==> config.mk <==
export PLATFORM = ihp-sg13g2
export DESIGN_NAME = addr_reg_bank_flat
export DESIGN_NICKNAME = d
export VERILOG_FILES = /design/src/rtl/addr_reg_bank_if.sv /design/src/rtl/addr_reg_bank.sv /design/src/flat_wrapper.sv
export SDC_FILE = /design/constraint.sdc
export NUM_CORES = 1
export LEC_CHECK = 0
export BUFFER_PORTS_ARGS = -buffer_cell sg13g2_buf_2
export CORE_MARGIN = 22
export CORE_UTILIZATION = 52
export DETAILED_ROUTE_END_ITERATION = 10
export PLACE_DENSITY = 0.79
export SETUP_SLACK_MARGIN = 0.2
export SLEW_MARGIN = 40
export SYNTH_ARGS = -nofsm -noshare
export SYNTH_HDL_FRONTEND = slang
export SYNTH_SLANG_ARGS = --single-unit
==> constraint.sdc <==
create_clock -name clock -period 1.45 [get_ports clock]
set_clock_uncertainty 0.2 [all_clocks]
set_input_delay 0 -clock clock [delete_from_list [all_inputs] [get_ports clock]]
set_output_delay 0 -clock clock [all_outputs]
set_load 0.02 [all_outputs]
==> src/rtl/addr_reg_bank_if.sv <==
// addr_reg_bank_if: load/request/address bus between a datapath and the address register bank
interface addr_reg_bank_if #(
   parameter int WIDTH = 16,
   parameter int NCH   = 2
);
   logic [NCH*WIDTH-1:0] addr_in;
   logic [NCH-1:0]       wren;
   logic [NCH-1:0]       inc;
   logic [NCH-1:0]       dec;
   logic [NCH*WIDTH-1:0] addr_out;
   logic [NCH-1:0]       wrap;
   modport master (output addr_in, wren, inc, dec, input addr_out, wrap);
   modport slave  (input addr_in, wren, inc, dec, output addr_out, wrap);
endinterface

==> src/rtl/addr_reg_bank.sv <==
// addr_reg_bank: multi-channel address registers with write-through load, post-increment, pre-decrement and sticky wrap flag
module addr_reg_bank #(
   parameter int WIDTH     = 16,
   parameter int NCH       = 2,
   parameter int STEP      = 1,
   parameter int RESET_VAL = 0,
   parameter bit SATURATE  = 1'b0
) (
   input logic            clock,
   input logic            reset,
   addr_reg_bank_if.slave bus
);
   localparam logic [WIDTH:0]   STEP_X = (WIDTH+1)'(STEP);
   localparam logic [WIDTH-1:0] RST_V  = WIDTH'(RESET_VAL);
   for (genvar g = 0; g < NCH; g++) begin : g_ch
      logic [WIDTH-1:0] a_in, r_q, r_d, inc_r, dec_r;
      logic [WIDTH:0]   sum, diff;
      logic             w_q, w_d, ld, do_inc, do_dec;
      assign a_in   = bus.addr_in[g*WIDTH +: WIDTH];
      assign ld     = bus.wren[g];
      assign do_inc = !ld && bus.inc[g] && !bus.dec[g];
      assign do_dec = !ld && bus.dec[g] && !bus.inc[g];
      // Step arithmetic in WIDTH+1 bits; the top bit is the carry/borrow that marks a wrap or clamp
      always_comb begin
         sum   = {1'b0, r_q} + STEP_X;
         diff  = {1'b0, r_q} - STEP_X;
         inc_r = (SATURATE && sum[WIDTH]) ? {WIDTH{1'b1}} : sum[WIDTH-1:0];
         dec_r = (SATURATE && diff[WIDTH]) ? '0 : diff[WIDTH-1:0];
         r_d   = ld ? a_in : do_inc ? inc_r : do_dec ? dec_r : r_q;
         w_d   = ld ? 1'b0 : (do_inc && sum[WIDTH]) || (do_dec && diff[WIDTH]) || w_q;
      end
      // Channel state, cleared asynchronously by reset
      always_ff @(posedge clock or posedge reset) begin
         if (reset) begin
            r_q <= RST_V;
            w_q <= 1'b0;
         end else begin
            r_q <= r_d;
            w_q <= w_d;
         end
      end
      assign bus.addr_out[g*WIDTH +: WIDTH] = reset ? RST_V : ld ? a_in : do_dec ? dec_r : r_q;
      assign bus.wrap[g] = w_q;
   end
endmodule

==> src/flat_wrapper.sv <==
// flat-port wrapper written by rule: the top's interface ports become plain ports
module addr_reg_bank_flat 
#(
   parameter int WIDTH     = 16,
   parameter int NCH       = 2,
   parameter int STEP      = 1,
   parameter int RESET_VAL = 0,
   parameter bit SATURATE  = 1'b0
)
  (clock, reset, bus_addr_in, bus_wren, bus_inc, bus_dec, bus_addr_out, bus_wrap);
  addr_reg_bank_if #(.WIDTH(WIDTH), .NCH(NCH)) bus_i ();
  input logic clock;
  input logic reset;
  input wire logic [$bits(bus_i.addr_in)-1:0] bus_addr_in;
  input wire logic [$bits(bus_i.wren)-1:0] bus_wren;
  input wire logic [$bits(bus_i.inc)-1:0] bus_inc;
  input wire logic [$bits(bus_i.dec)-1:0] bus_dec;
  output wire logic [$bits(bus_i.addr_out)-1:0] bus_addr_out;
  output wire logic [$bits(bus_i.wrap)-1:0] bus_wrap;
  assign bus_i.addr_in = bus_addr_in;
  assign bus_i.wren = bus_wren;
  assign bus_i.inc = bus_inc;
  assign bus_i.dec = bus_dec;
  assign bus_addr_out = bus_i.addr_out;
  assign bus_wrap = bus_i.wrap;
  addr_reg_bank #(.WIDTH(WIDTH), .NCH(NCH), .STEP(STEP), .RESET_VAL(RESET_VAL), .SATURATE(SATURATE)) u_core (.clock(clock), .reset(reset), .bus(bus_i));
endmodule
# Word level (Yosys, flattened, before mapping)
# Cells that the tools add are included.
# W data, S select, Z words.
[word_totals] reg_bits=34 inputBits=40 out_inout_bits=34 wordCells=42
[classes] n_addsub=4 mux=12 n_reduce_logical=22
[op_table] cell="$mux W16" count=10
[op_table] cell="$add A16 B1 Y17 const B" count=2
[op_table] cell="$sub A16 B1 Y17 const B" count=2
[op_table] cell="$logic_and A1 B1 Y1" count=12
[op_table] cell="$logic_not A1 Y1" count=6
[op_table] cell="$logic_or A1 B1 Y1" count=4
[op_table] cell="$mux W1" count=2

# Logic depth before layout (Yosys ltp)
# Gate-level depths: netlist (run 1).
[depth] word_depth=7 ltp_mapped=8

# Worst setup path after synthesis (run 1)
# No wires, ideal clock.
[synth_path] path_type="reg-to-reg" start="register u_core.g_ch[0].r_q[4]" end="register u_core.g_ch[0].r_q[15]" arrival_ps=1158 required_time_ps=1120 slack_ps=-38 stages_incl_launch_ff=8 n_path_buf=2 period_less_slack_ps=1488 path_cell_list="dfrbpq_1 -> buf_8 -> or4_1 -> buf_4 -> or4_2 -> or4_1 -> a221oi_1 -> a22oi_1"
[synth_via] elab_chain_len=4 word_cells_on_any_way=5 cone_classes="add/sub (2); mux (3)"
[synth_lines] element="start: declaration" line_no="addr_reg_bank.sv:16" text="logic [WIDTH-1:0] a_in, r_q, r_d, inc_r, dec_r;"
[synth_lines] element="start signal: assignment" line_no="addr_reg_bank.sv:38" text="r_q <= r_d;"
[synth_lines] element="$sub A16 B1 Y17" line_no="addr_reg_bank.sv:26" text="diff = {1'b0, r_q} - STEP_X;"
[synth_lines] element="$mux W16"
[synth_lines] element="$mux W16 (*) (2 in a row)" line_no="addr_reg_bank.sv:29" text="r_d = ld ? a_in : do_inc ? inc_r : do_dec ? dec_r : r_q;"
[synth_lines] element="via u_core.g_ch[0].r_d[15]" line_no="addr_reg_bank.sv:16"
# Mark *: on every way through the listed nets, which the timed path passes. The rest lies on a longest branch.

# Worst setup path after layout (run 1)
[layout_path] start="register u_core.g_ch[0].r_q[2]" end="output bus_addr_out[10]"
[layout_via] elab_chain_len=4
[layout_lines] element="$sub A16 B1 Y17" line_no="addr_reg_bank.sv:26"
[layout_lines] element="$mux W16 (3 in a row)" line_no="addr_reg_bank.sv:42" text="assign bus.addr_out[g*WIDTH +: WIDTH] = reset ? RST_V : ld ? a_in : do_dec ? dec_r : r_q;"
[layout_lines] element="end: declaration" line_no="flat_wrapper.sv:18" text="output wire logic [$bits(bus_i.addr_out)-1:0] bus_addr_out;"
# Every way passes these cells.

==> impl_metrics.xml, run 1 <==
<?xml version="1.0" encoding="UTF-8"?>
<metrics>
  <group name="outcome">
    <metric name="status" unit="">finished with violations</metric>
    <metric name="violations" unit="">setup timing</metric>
  </group>
  <group name="yosys">
    <metric name="synth-warning-count" unit="">1</metric>
    <metric name="muxShareOfSynthArea" unit="%">0.607</metric>
    <metric name="postSynthNetCount" unit="">498</metric>
    <metric name="synth_top_area_share" unit="%">27.8</metric>
    <metric name="synthDominantAreaCellType" unit="">sg13g2_dfrbpq_1</metric>
    <metric name="synth-simple-area-share" unit="%">31.0</metric>
    <metric name="post_synth_inst_count" unit="">458</metric>
    <metric name="synth.avg_cell_area" unit="um^2">13.1</metric>
    <metric name="synthTopCellsByArea" unit="">sg13g2_dfrbpq_1, sg13g2_o21ai_1, sg13g2_a21oi_1, sg13g2_xnor2_1, sg13g2_nand2_1</metric>
    <metric name="synth_xor_area_share" unit="%">9.71</metric>
    <metric name="synth.yosys.seq_area_share" unit="%">27.8</metric>
    <metric name="postSynthRegisterBits" unit="">34</metric>
    <metric name="synth_compound_area_share" unit="%">18.2</metric>
    <metric name="synth_comb_area_leader" unit="">simple AND/OR/NAND/NOR gates</metric>
    <metric name="synthFlopType" unit="">sg13g2_dfrbpq_1</metric>
    <metric name="mappedNetlistArea" unit="um^2">5980</metric>
    <metric name="synth_cell_type_count" unit="">37</metric>
  </group>
  <group name="critical_path">
    <metric name="end_kind" unit="">output pin</metric>
    <metric name="reg2regPathDepth" unit="">11</metric>
    <metric name="reg2reg_from" unit="">u_core.g_ch[1].r_q[3]$_DFF_PP0_</metric>
    <metric name="worstSetupPathType" unit="">reg -&gt; out</metric>
    <metric name="worstReg2RegEnd" unit="">u_core.g_ch[1].r_q[7]$_DFF_PP0_</metric>
    <metric name="arrival_time_at_the_worst_endpoint" unit="ns">1.46</metric>
    <metric name="start_kind" unit="">register</metric>
    <metric name="required" unit="ns">1.25</metric>
    <metric name="worstPathMaxFanout" unit="">3</metric>
    <metric name="timing.reg2reg.setup_slack" unit="ns">-0.19</metric>
  </group>
  <group name="die">
    <metric name="row_count" unit="">28</metric>
    <metric name="start_util" unit="%">52.8</metric>
    <metric name="floorplan.tapcells" unit="">0</metric>
    <metric name="fp.dieH" unit="um">151</metric>
    <metric name="dieWidth" unit="um">151</metric>
    <metric name="die_area" unit="um^2">22900</metric>
    <metric name="design.portCount" unit="">74</metric>
    <metric name="fp.coreArea" unit="um^2">11300</metric>
  </group>
  <group name="layout">
    <metric name="final_net_count" unit="">710</metric>
    <metric name="antenna_cells_inserted" unit="">0</metric>
    <metric name="post_route_cells_drive_above_1_share" unit="%">32.2</metric>
    <metric name="layout.cells.non_filler" unit="">674</metric>
    <metric name="fill_cell_count" unit="">421</metric>
    <metric name="area_growth_syn_to_layout" unit="%">49.0</metric>
  </group>
  <group name="global_routing">
    <metric name="gr-usage-all-layers" unit="%">9.61</metric>
    <metric name="global_route_wire_length_before_repair" unit="mm">25.8</metric>
    <metric name="number_of_antenna_violations_at_the_first_check_in_global_routing" unit="">0</metric>
    <metric name="grt_start_max_net_pins" unit="">9</metric>
    <metric name="grt_pass1_vias" unit="">3980</metric>
    <metric name="grt_remaining_overflow" unit="">0</metric>
  </group>
  <group name="drt">
    <metric name="detail_route.wl_per_cell" unit="um">26.3</metric>
    <metric name="antenna_left" unit="">0</metric>
    <metric name="routed_wirelength" unit="mm">17.7</metric>
    <metric name="drt-vias-per-instance" unit="">6.44</metric>
    <metric name="dr_total_vias" unit="">4341</metric>
    <metric name="detail_route.first_pass.iterations" unit="">4</metric>
    <metric name="drt-initial-drc-count" unit="">497</metric>
    <metric name="route.detailed.drc" unit="">0</metric>
  </group>
  <group name="timing">
    <metric name="period_minus_slack" unit="ns">1.66</metric>
    <metric name="final-hold-violation-count" unit="">0</metric>
    <metric name="worstMarginPinSlew" unit="ns">0.324</metric>
    <metric name="fin_crit_sh" unit="%">114</metric>
    <metric name="hold_ws" unit="ns">0.0244</metric>
    <metric name="pins_over_their_fanout_limit" unit="">0</metric>
    <metric name="setup-tns-final" unit="ns">-5.55</metric>
    <metric name="report.final.setup_viol" unit="">47</metric>
    <metric name="slew_hr" unit="%">87.1</metric>
    <metric name="layout_setup_ws" unit="ns">-0.210</metric>
    <metric name="grt_setup_unrepaired" unit="">yes</metric>
    <metric name="report.final.slew_viol_count" unit="">0</metric>
    <metric name="fmax" unit="MHz">603</metric>
  </group>
  <group name="hold_path">
    <metric name="worst_hold_path_type" unit="">in -&gt; reg</metric>
    <metric name="min-delay-start" unit="">bus_wren[0]</metric>
    <metric name="worst_hold_path.endpoint" unit="">u_core.g_ch[0].r_q[4]$_DFF_PP0_</metric>
    <metric name="timing.hold.worst_path_depth" unit="">4</metric>
  </group>
  <group name="placement">
    <metric name="globalplace.congestion" unit="">0.523</metric>
    <metric name="placedCellCount" unit="">551</metric>
    <metric name="detailedPlace.worstSlack" unit="ns">0.000612</metric>
    <metric name="dp.final_hpwl" unit="mm">11.2</metric>
    <metric name="numPortBuffers" unit="">73</metric>
  </group>
  <group name="clocking">
    <metric name="clock_tree.buffer_depth" unit="">2</metric>
    <metric name="root_buffer" unit="">sg13g2_buf_4</metric>
    <metric name="clkSlewWorstSetupHoldPaths" unit="ns">0.04</metric>
    <metric name="insertion_delay" unit="ns">0.22</metric>
    <metric name="clock_tree_from_tritoncts" unit="">done</metric>
    <metric name="clk_sinks" unit="">34</metric>
    <metric name="number_of_buffers_inserted_during_clock_tree_synthesis" unit="">9</metric>
    <metric name="htree_levels" unit="">3</metric>
  </group>
  <group name="power_and_ir_drop">
    <metric name="power_density" unit="nW/um^2">317</metric>
    <metric name="peak_supply_drop" unit="uV">6200</metric>
    <metric name="cellLeakagePower" unit="uW">0.246</metric>
  </group>
  <group name="job">
    <metric name="drv_cap" unit="">0</metric>
  </group>
</metrics>
## report_power, final
part           switching (uW)  total (uW)  internal, uW
Clock                     266         507           241
Combinational             440         880           439
Sequential               76.3        1440          1360
## layout make-up
| type | instances | area, um^2 | area share (%) |
|---|---|---|---|
| multi-input cells | 350 | 3940 | 44.3 |
| inverters | 24 | 131 | 1.47 |
| clock buffers | 9 | 131 | 1.47 |
| repair buffers | 251 | 2990 | 33.6 |
| clock inverters | 6 | 32.7 | 0.366 |
| flip-flops and latches | 34 | 1680 | 18.9 |
## logic make-up (layout without fill, tap and decap cells)
group	after synthesis	count (layout)
flip-flops	34	34
AO/OA/AOI/OAI	114	114
AND/OR/NAND/NOR	194	194
buffers and inverters	74	290
XOR/XNOR	40	40
multiplexers	2	2
## per-stage QoR
stage | cell area [um^2] | total power, uW | util [%]
final | 8910 | 2830 | 78.7
after floorplan | 6100 | 1910 | -
after global placement | 6690 | 2020 | 59.0
after global routing | 8910 | 2930 | 78.7
after detailed placement | 6690 | 2040 | 59.0
after CTS | 8480 | 2720 | 74.8
## flip-flops by register name, indices dropped and copies added (netlist names)
| name | cells |
|---|---|
| u_core.g_ch.r_q | 32 |
| u_core.g_ch.w_q | 2 |
## Yosys cell counts, types with 7 or more instances
library cell,n
sg13g2_o21ai_1,52
sg13g2_a21oi_1,43
sg13g2_nand2_1,37
sg13g2_dfrbpq_1,34
sg13g2_nor2_1,31
sg13g2_inv_1,24
sg13g2_xnor2_1,22
sg13g2_nor3_1,20
sg13g2_and2_1,18
sg13g2_xor2_1,18
sg13g2_buf_1,17
sg13g2_buf_4,17
sg13g2_a22oi_1,12
sg13g2_nand4_1,12
sg13g2_nor2b_1,12
sg13g2_nor4_1,11
sg13g2_buf_2,8
sg13g2_nand3_1,8
sg13g2_buf_8,7
sg13g2_or2_1,7
## repair_timing
action | CTS | global route
hold endpoints to repair | 34 | 1
setup buffers | 38 | 22
hold buffers | 47 | 2
pin swaps | 48 | 33
gates cloned | 0 | 0
gates resized for setup | 83 | 38
setup endpoints to repair | 56 | 60
## worst max-delay path: stages, from the launching register on
cell and delay (ns):
sg13g2_dfrbpq_2 0.19, sg13g2_or4_1 0.21, sg13g2_buf_2 0.09, sg13g2_or4_2 0.21
sg13g2_buf_2 0.09, sg13g2_buf_8 0.07, sg13g2_nor3_2 0.10, sg13g2_nor3_2 0.07
sg13g2_nor3_2 0.09, sg13g2_buf_2 0.12
## layer usage
layer | wire, um | up-vias | part of all wire, % | track usage, %
Metal5 | 7 | - | 0.040 | 0
Metal4 | 1560 | 2 | 8.8 | 0.537
Metal3 | 6640 | 280 | 38 | 12.7
Metal2 | 9490 | 2026 | 54 | 27.1
Metal1 | - | 2033 | - | -
## worst max path at each step
stage                               startpoint                          endpoint  cells past startpoint
2_1_floorplan  u_core.g_ch[0].r_q[4]$_DFF_PP0_  u_core.g_ch[0].r_q[15]$_DFF_PP0_                      7
3_3_place_gp   u_core.g_ch[0].r_q[2]$_DFF_PP0_                  bus_addr_out[11]                      8
3_5_place_dp   u_core.g_ch[0].r_q[3]$_DFF_PP0_  u_core.g_ch[0].r_q[15]$_DFF_PP0_                      5
4_1_cts        u_core.g_ch[0].r_q[2]$_DFF_PP0_                   bus_addr_out[9]                      8
5_1_grt        u_core.g_ch[1].r_q[3]$_DFF_PP0_                  bus_addr_out[27]                      9
6_report       u_core.g_ch[0].r_q[2]$_DFF_PP0_                  bus_addr_out[10]                      9
## placed cells by master, fill, tap and decap left out, types with 6 or more instances in the layout
cell	instances
sg13g2_a21oi_2	23
sg13g2_dlygate4sd3_1	47
sg13g2_nand2b_1	6
sg13g2_dfrbpq_1	24
sg13g2_nand4_1	12
sg13g2_or2_1	6
sg13g2_nor3_2	16
sg13g2_nor2_1	24
sg13g2_nand3_1	8
sg13g2_inv_1	30
sg13g2_o21ai_1	52
sg13g2_xor2_1	18
sg13g2_nand2_1	33
sg13g2_a21oi_1	20
sg13g2_xnor2_1	22
sg13g2_a22oi_1	12
sg13g2_nor2_2	7
sg13g2_nor3_1	6
sg13g2_nor2b_1	8
sg13g2_dfrbpq_2	10
sg13g2_buf_8	34
sg13g2_buf_1	79
sg13g2_nor4_2	12
sg13g2_buf_4	12
sg13g2_buf_2	87
sg13g2_and2_1	18
Power figures use the tool's default switching activity.
==> inputs of run 2 (changes only) <==
Settings changed: CORE_ASPECT_RATIO set to 1.1, CTS_CLUSTER_SIZE set to 8.
==> run 2 against run 1 <==
  * The flow still finishes with violations (setup timing)
  * Sequential power about the same
  * Die area about the same
  * Maximum frequency increased by 0.36%
  * Final area increased by 1.8%
  * Combinational power increased by 9.3%
  * Wire length increased by 3.3%
  * Sequential share of layout area decreased by 0.40 points
  * Flip-flop and latch count unchanged
  * Highest routed layer unchanged
  * First-iteration DRC count decreased by 31%
  * Utilization increased by 2.7 points
  * Power increased by 2.9%
==> impl_metrics.xml, run 2 (synthesis gave the netlist of run 1 again) <==
<?xml version="1.0" encoding="UTF-8"?>
<metrics>
  <group name="outcome">
    <metric name="status" unit="">finished with violations</metric>
    <metric name="violations" unit="">setup timing</metric>
  </group>
  <group name="critical_path">
    <metric name="required" unit="ns">1.25</metric>
    <metric name="worstSetupPathType" unit="">reg -&gt; out</metric>
    <metric name="worst_path_largest_cell_delay" unit="ns">0.23</metric>
    <metric name="arrival_time_at_the_worst_endpoint" unit="ns">1.45</metric>
    <metric name="worstPathMaxFanout" unit="">4</metric>
    <metric name="end_kind" unit="">output pin</metric>
    <metric name="critical-path-slowest-cell" unit="">sg13g2_dfrbpq_1</metric>
    <metric name="path_cells" unit="">or3_1 -&gt; nor3_1 -&gt; nand4_1 -&gt; buf_1 -&gt; and2_1 -&gt; a221oi_1 -&gt; buf_2</metric>
    <metric name="start_kind" unit="">register</metric>
  </group>
  <group name="placement">
    <metric name="numPortBuffers" unit="">73</metric>
    <metric name="globalplace.congestion" unit="">0.515</metric>
    <metric name="detailedPlace.worstSlack" unit="ns">0.0136</metric>
    <metric name="dp.final_hpwl" unit="mm">11.5</metric>
  </group>
  <group name="power_and_ir_drop">
    <metric name="power_density" unit="nW/um^2">321</metric>
    <metric name="peak_supply_drop" unit="uV">5270</metric>
    <metric name="report.power.total" unit="uW">2910</metric>
    <metric name="cellLeakagePower" unit="uW">0.227</metric>
  </group>
  <group name="timing">
    <metric name="worstMarginPinSlew" unit="ns">0.291</metric>
    <metric name="period_minus_slack" unit="ns">1.65</metric>
    <metric name="grt_setup_unrepaired" unit="">yes</metric>
    <metric name="hold_ws" unit="ns">0.0162</metric>
    <metric name="pins_over_their_fanout_limit" unit="">0</metric>
    <metric name="setup-tns-final" unit="ns">-5.24</metric>
    <metric name="final-hold-violation-count" unit="">0</metric>
    <metric name="slew_hr" unit="%">88.4</metric>
    <metric name="fmax" unit="MHz">605</metric>
    <metric name="report.final.setup_viol" unit="">48</metric>
    <metric name="layout_setup_ws" unit="ns">-0.204</metric>
    <metric name="report.final.slew_viol_count" unit="">0</metric>
    <metric name="fin_crit_sh" unit="%">114</metric>
  </group>
  <group name="drt">
    <metric name="detail_route.first_pass.iterations" unit="">4</metric>
    <metric name="route.detailed.drc" unit="">0</metric>
    <metric name="detail_route.wl_per_cell" unit="um">26.3</metric>
    <metric name="drt-vias-per-instance" unit="">6.42</metric>
    <metric name="drt-initial-drc-count" unit="">341</metric>
    <metric name="antenna_left" unit="">0</metric>
    <metric name="dr_total_vias" unit="">4464</metric>
    <metric name="routed_wirelength" unit="mm">18.3</metric>
  </group>
  <group name="die">
    <metric name="dieWidth" unit="um">146</metric>
    <metric name="start_util" unit="%">53.6</metric>
    <metric name="floorplan.tapcells" unit="">0</metric>
    <metric name="fp.dieH" unit="um">156</metric>
    <metric name="die_area" unit="um^2">22900</metric>
    <metric name="design.portCount" unit="">74</metric>
    <metric name="fp.coreArea" unit="um^2">11200</metric>
    <metric name="row_count" unit="">29</metric>
  </group>
  <group name="job">
    <metric name="drv_cap" unit="">0</metric>
  </group>
  <group name="clocking">
    <metric name="clock_tree_from_tritoncts" unit="">done</metric>
    <metric name="number_of_buffers_inserted_during_clock_tree_synthesis" unit="">9</metric>
    <metric name="clock_tree.buffer_depth" unit="">2</metric>
    <metric name="root_buffer" unit="">sg13g2_buf_4</metric>
    <metric name="clkSlewWorstSetupHoldPaths" unit="ns">0.04</metric>
    <metric name="htree_levels" unit="">3</metric>
    <metric name="insertion_delay" unit="ns">0.23</metric>
    <metric name="clk_sinks" unit="">34</metric>
  </group>
  <group name="layout">
    <metric name="fill_cell_count" unit="">401</metric>
    <metric name="layout_common_cells" unit="">sg13g2_buf_2, sg13g2_buf_1, sg13g2_o21ai_1</metric>
    <metric name="final_core_util" unit="%">81.4</metric>
    <metric name="area_growth_syn_to_layout" unit="%">51.7</metric>
    <metric name="largestRegisters" unit="">u_core.g_ch.r_q: 32 flops, u_core.g_ch.w_q: 2 flops</metric>
    <metric name="post_route_cells_drive_above_1_share" unit="%">32.1</metric>
    <metric name="antenna_cells_inserted" unit="">0</metric>
    <metric name="final_net_count" unit="">731</metric>
    <metric name="max_flop_register" unit="">u_core.g_ch.r_q</metric>
    <metric name="largest_register_ffs" unit="">32</metric>
  </group>
  <group name="global_routing">
    <metric name="global_route_wire_length_before_repair" unit="mm">25.6</metric>
    <metric name="number_of_antenna_violations_at_the_first_check_in_global_routing" unit="">0</metric>
    <metric name="gr-usage-all-layers" unit="%">9.80</metric>
    <metric name="grt_remaining_overflow" unit="">0</metric>
    <metric name="grt_start_max_net_pins" unit="">9</metric>
    <metric name="grt_pass1_vias" unit="">3931</metric>
  </group>
  <group name="hold_path">
    <metric name="worst_hold_path_type" unit="">in -&gt; reg</metric>
  </group>
</metrics>
run 2: metrics by stage:
step                std cells  instance area (um^2)
floorplan                 458                  6100
global placement          559                  6720
detailed placement        559                  6720
CTS                       662                  8390
global route              695                  9080
finish                    695                  9080
run 2: area by class of cell:
cell class,count,area [um^2],area share (%)
inverters,24,136,1.50
multi-input cells,350,3930,43.3
clock buffers,9,131,1.44
flip-flops and latches,34,1680,18.5
clock inverters,6,32.7,0.360
repair buffers,272,3170,34.9
run 2: power by group:
part           internal, uW  switching, uW
Sequential             1360           69.3
Combinational           498            463
Clock                   240            277
run 2: final timing paths:
| kind | from | to | slack [ns] | cells after the start |
|---|---|---|---|---|
| min in group asynchronous | reset | u_core.g_ch[0].r_q[14]$_DFF_PP0_ | 0.03 | 3 |
| max in group asynchronous | reset | u_core.g_ch[1].r_q[10]$_DFF_PP0_ | 0.66 | 3 |
| min | bus_wren[0] | u_core.g_ch[0].r_q[13]$_DFF_PP0_ | 0.02 | 5 |
| max | u_core.g_ch[1].r_q[9]$_DFF_PP0_ | bus_addr_out[30] | -0.20 | 7 |
| max reg2reg | u_core.g_ch[0].r_q[2]$_DFF_PP0_ | u_core.g_ch[0].r_q[14]$_DFF_PP0_ | -0.20 | 10 |
| min reg2reg | u_core.g_ch[1].w_q$_DFF_PP0_ | u_core.g_ch[1].w_q$_DFF_PP0_ | 0.12 | 2 |
run 2: repair_timing:
action,CTS,global route
resized for setup,79,60
pin swaps,33,41
gates cloned,0,0
setup endpoints to repair,57,60
hold buffers,42,2
endpoints found under the hold margin,35,1
setup buffers,46,32
run 2: routing by layer:
layer   vias to the layer above  wire length [um]  GRT usage, %  share of wire [%]
Metal5                        -                10             0              0.055
Metal4                        3              1740         0.394                9.5
Metal3                      300              6800          12.8                 37
Metal2                     2087              9730          28.3                 53
Metal1                     2074                 -             -                  -
run 2: worst max-delay path: cells and delay by family (launching register included):
kind | cells | cell delay, ns
flip-flops | 1 | 0.23
AO/OA/AOI/OAI | 1 | 0.13
buffers and inverters | 2 | 0.26
AND/OR/NAND/NOR | 4 | 0.62
==> inputs of run 3 (changes only) <==
Settings changed: BUFFER_PORTS_ARGS -buffer_cell sg13g2_buf_2 to -buffer_cell sg13g2_buf_1, RECOVER_POWER set to 50.
==> run 3 against run 2 <==
  * The flow still finishes with violations (setup timing)
  * Cell count down 1.0%
  * Via count down 0.94%
  * Clock power down 3%
  * Setup slack better by 0.034 ns
  * Non-clock buffer count down 7
  * Critical endpoint is now bus_addr_out[9]
  * Largest power group unchanged
==> impl_metrics.xml, run 3 (synthesis gave the netlist of run 1 again) <==
<?xml version="1.0" encoding="UTF-8"?>
<metrics>
  <group name="outcome">
    <metric name="status" unit="">finished with violations</metric>
    <metric name="violations" unit="">setup timing</metric>
  </group>
  <group name="drt">
    <metric name="detail_route.wl_per_cell" unit="um">26.1</metric>
    <metric name="wirelength_metal2" unit="mm">9.71</metric>
    <metric name="detail_route.first_pass.iterations" unit="">4</metric>
    <metric name="antenna_left" unit="">0</metric>
    <metric name="routed_wirelength" unit="mm">18.0</metric>
    <metric name="dr_total_vias" unit="">4422</metric>
    <metric name="drt-vias-per-instance" unit="">6.43</metric>
    <metric name="drt-initial-drc-count" unit="">427</metric>
    <metric name="route.detailed.drc" unit="">0</metric>
    <metric name="metal4RoutedLength" unit="mm">1.92</metric>
    <metric name="metal3_wirelength" unit="mm">6.32</metric>
  </group>
  <group name="clocking">
    <metric name="clock_tree.buffer_depth" unit="">2</metric>
    <metric name="root_buffer" unit="">sg13g2_buf_4</metric>
    <metric name="clock_tree_from_tritoncts" unit="">done</metric>
    <metric name="number_of_buffers_inserted_during_clock_tree_synthesis" unit="">9</metric>
    <metric name="insertion_delay" unit="ns">0.23</metric>
    <metric name="clkSlewWorstSetupHoldPaths" unit="ns">0.05</metric>
    <metric name="htree_levels" unit="">3</metric>
    <metric name="clk_sinks" unit="">34</metric>
  </group>
  <group name="timing">
    <metric name="layout_setup_ws" unit="ns">-0.170</metric>
    <metric name="grt_setup_unrepaired" unit="">yes</metric>
    <metric name="fin_crit_sh" unit="%">112</metric>
    <metric name="period_minus_slack" unit="ns">1.62</metric>
    <metric name="setup-tns-final" unit="ns">-4.28</metric>
    <metric name="report.final.setup_viol" unit="">47</metric>
    <metric name="report.final.slew_viol_count" unit="">0</metric>
    <metric name="pins_over_their_fanout_limit" unit="">0</metric>
    <metric name="final-hold-violation-count" unit="">0</metric>
    <metric name="fmax" unit="MHz">617</metric>
    <metric name="slew_hr" unit="%">88.8</metric>
    <metric name="worstMarginPinSlew" unit="ns">0.281</metric>
  </group>
  <group name="global_routing">
    <metric name="metal4_usage" unit="%">0.394</metric>
    <metric name="gr_util_metal3" unit="%">13.0</metric>
    <metric name="global_route_wire_length_before_repair" unit="mm">26.1</metric>
    <metric name="grt_pass1_vias" unit="">3991</metric>
    <metric name="grt_remaining_overflow" unit="">0</metric>
    <metric name="metal2_usage_in_global_routing" unit="%">29.0</metric>
    <metric name="gr-usage-all-layers" unit="%">10.0</metric>
    <metric name="number_of_antenna_violations_at_the_first_check_in_global_routing" unit="">0</metric>
    <metric name="grt_start_max_net_pins" unit="">9</metric>
    <metric name="global_route.peak_usage_layer" unit="">Metal2</metric>
  </group>
  <group name="placement">
    <metric name="numPortBuffers" unit="">73</metric>
    <metric name="globalplace.congestion" unit="">0.510</metric>
    <metric name="dp.final_hpwl" unit="mm">11.1</metric>
  </group>
  <group name="power_and_ir_drop">
    <metric name="power_density" unit="nW/um^2">322</metric>
    <metric name="peak_supply_drop" unit="uV">4920</metric>
    <metric name="cellLeakagePower" unit="uW">0.229</metric>
  </group>
  <group name="die">
    <metric name="row_count" unit="">29</metric>
    <metric name="fp.dieH" unit="um">156</metric>
    <metric name="fp.coreArea" unit="um^2">11200</metric>
    <metric name="dieWidth" unit="um">146</metric>
    <metric name="die_area" unit="um^2">22900</metric>
    <metric name="design.portCount" unit="">74</metric>
    <metric name="start_util" unit="%">53.6</metric>
    <metric name="floorplan.tapcells" unit="">0</metric>
  </group>
  <group name="layout">
    <metric name="antenna_cells_inserted" unit="">0</metric>
    <metric name="layout.cells.most_common" unit="">sg13g2_buf_1</metric>
    <metric name="max_flop_register" unit="">u_core.g_ch.r_q</metric>
    <metric name="largestRegisters" unit="">u_core.g_ch.r_q: 32 flops, u_core.g_ch.w_q: 2 flops</metric>
    <metric name="final_net_count" unit="">724</metric>
    <metric name="final_core_util" unit="%">80.0</metric>
    <metric name="post_route_cells_drive_above_1_share" unit="%">25.7</metric>
    <metric name="largest_register_ffs" unit="">32</metric>
    <metric name="layout_common_cells" unit="">sg13g2_buf_1, sg13g2_o21ai_1, sg13g2_buf_2</metric>
    <metric name="area_growth_syn_to_layout" unit="%">49.2</metric>
  </group>
  <group name="job">
    <metric name="drv_cap" unit="">0</metric>
  </group>
  <group name="critical_path">
    <metric name="arrival_time_at_the_worst_endpoint" unit="ns">1.42</metric>
    <metric name="reg2reg_from" unit="">u_core.g_ch[1].r_q[3]$_DFF_PP0_</metric>
    <metric name="reg2regPathDepth" unit="">11</metric>
    <metric name="worstSetupPathType" unit="">reg -&gt; out</metric>
    <metric name="worstReg2RegEnd" unit="">u_core.g_ch[1].r_q[7]$_DFF_PP0_</metric>
    <metric name="setup.worst_path.start" unit="">u_core.g_ch[0].r_q[4]$_DFF_PP0_</metric>
    <metric name="timing.reg2reg.setup_slack" unit="ns">-0.14</metric>
    <metric name="required" unit="ns">1.25</metric>
    <metric name="start_kind" unit="">register</metric>
    <metric name="end_kind" unit="">output pin</metric>
    <metric name="worstPathMaxFanout" unit="">6</metric>
  </group>
  <group name="hold_path">
    <metric name="worst_hold_path_type" unit="">in -&gt; async</metric>
  </group>
</metrics>
-- run 3: changes by cell type in the layout (fill, tap and decap cells not counted), moves of 2 or more --
| cell | change |
|---|---|
| sg13g2_and2_1 | -2 |
| sg13g2_dlygate4sd3_1 | +2 |
| sg13g2_nand2_1 | -2 |
| sg13g2_dfrbpq_2 | +3 |
| sg13g2_buf_1 | +40 |
| sg13g2_buf_2 | -48 |
| sg13g2_dfrbpq_1 | -3 |
| sg13g2_and2_2 | +2 |
| sg13g2_nand2_2 | +2 |
-- run 3: metrics by stage --
stage                     worst slack (ns)  hold slack [ns]  instances  power, uW  cell area, um^2
after CTS                           -0.172          0.00879        673       2740             8490
after global routing                -0.259           0.0217        688       2980             8920
after detailed placement            0.0221          -0.0221        557       2010             6560
after floorplan                     0.0167           -0.104        458       1910             6100
after global placement              0.0582          -0.0280        557       1990             6560
final                               -0.170           0.0191        688       2870             8920
-- run 3: routing by layer --
metal,part of all wire (%),up-vias
Metal2,54,2021
Metal5,0.078,-
Metal3,35,335
Metal1,-,2062
Metal4,11,4
-- run 3: timing repair --
item | in CTS | in global routing
setup endpoints to repair | 57 | 63
endpoints found under the hold margin | 32 | 0
pin swaps | 52 | 54
setup buffers | 54 | 16
resized for setup | 106 | 56
hold buffers | 47 | 0
-- run 3: cell type report --
cell class	instances	area, um^2
Multi-Input combinational cell	350	3930
Sequential cell	34	1680
Timing Repair Buffer	265	3010
Fill cell	423	2230
Clock inverter	6	32.7
Clock buffer	9	131
Inverter	24	131
-- run 3: worst max-delay path by stage --
stage / endpoint / slack [ns] / depth (start not counted)
floorplan: u_core.g_ch[0].r_q[15]$_DFF_PP0_ / 0.02 / 7
global placement: u_core.g_ch[0].r_q[8]$_DFF_PP0_ / 0.06 / 7
detailed placement: u_core.g_ch[1].r_q[10]$_DFF_PP0_ / 0.02 / 5
CTS: bus_addr_out[15] / -0.17 / 6
global route: bus_addr_out[9] / -0.26 / 8
finish: bus_addr_out[9] / -0.17 / 8
-- run 3: power by group --
part           switching, uW  total [uW]  internal (uW)
clock                    263         504            240
sequential              73.4        1440           1360
combinational            457         930            473
total                    794        2870           2080
-- run 3: critical path, cell delays in order (launching register included) --
cell and delay, ns:
sg13g2_dfrbpq_2 0.19, sg13g2_or4_1 0.23, sg13g2_buf_1 0.09, sg13g2_nor4_2 0.09, sg13g2_buf_4 0.15, sg13g2_nor2b_2 0.13, sg13g2_xnor2_1 0.12, sg13g2_a21oi_2 0.09
sg13g2_buf_8 0.10
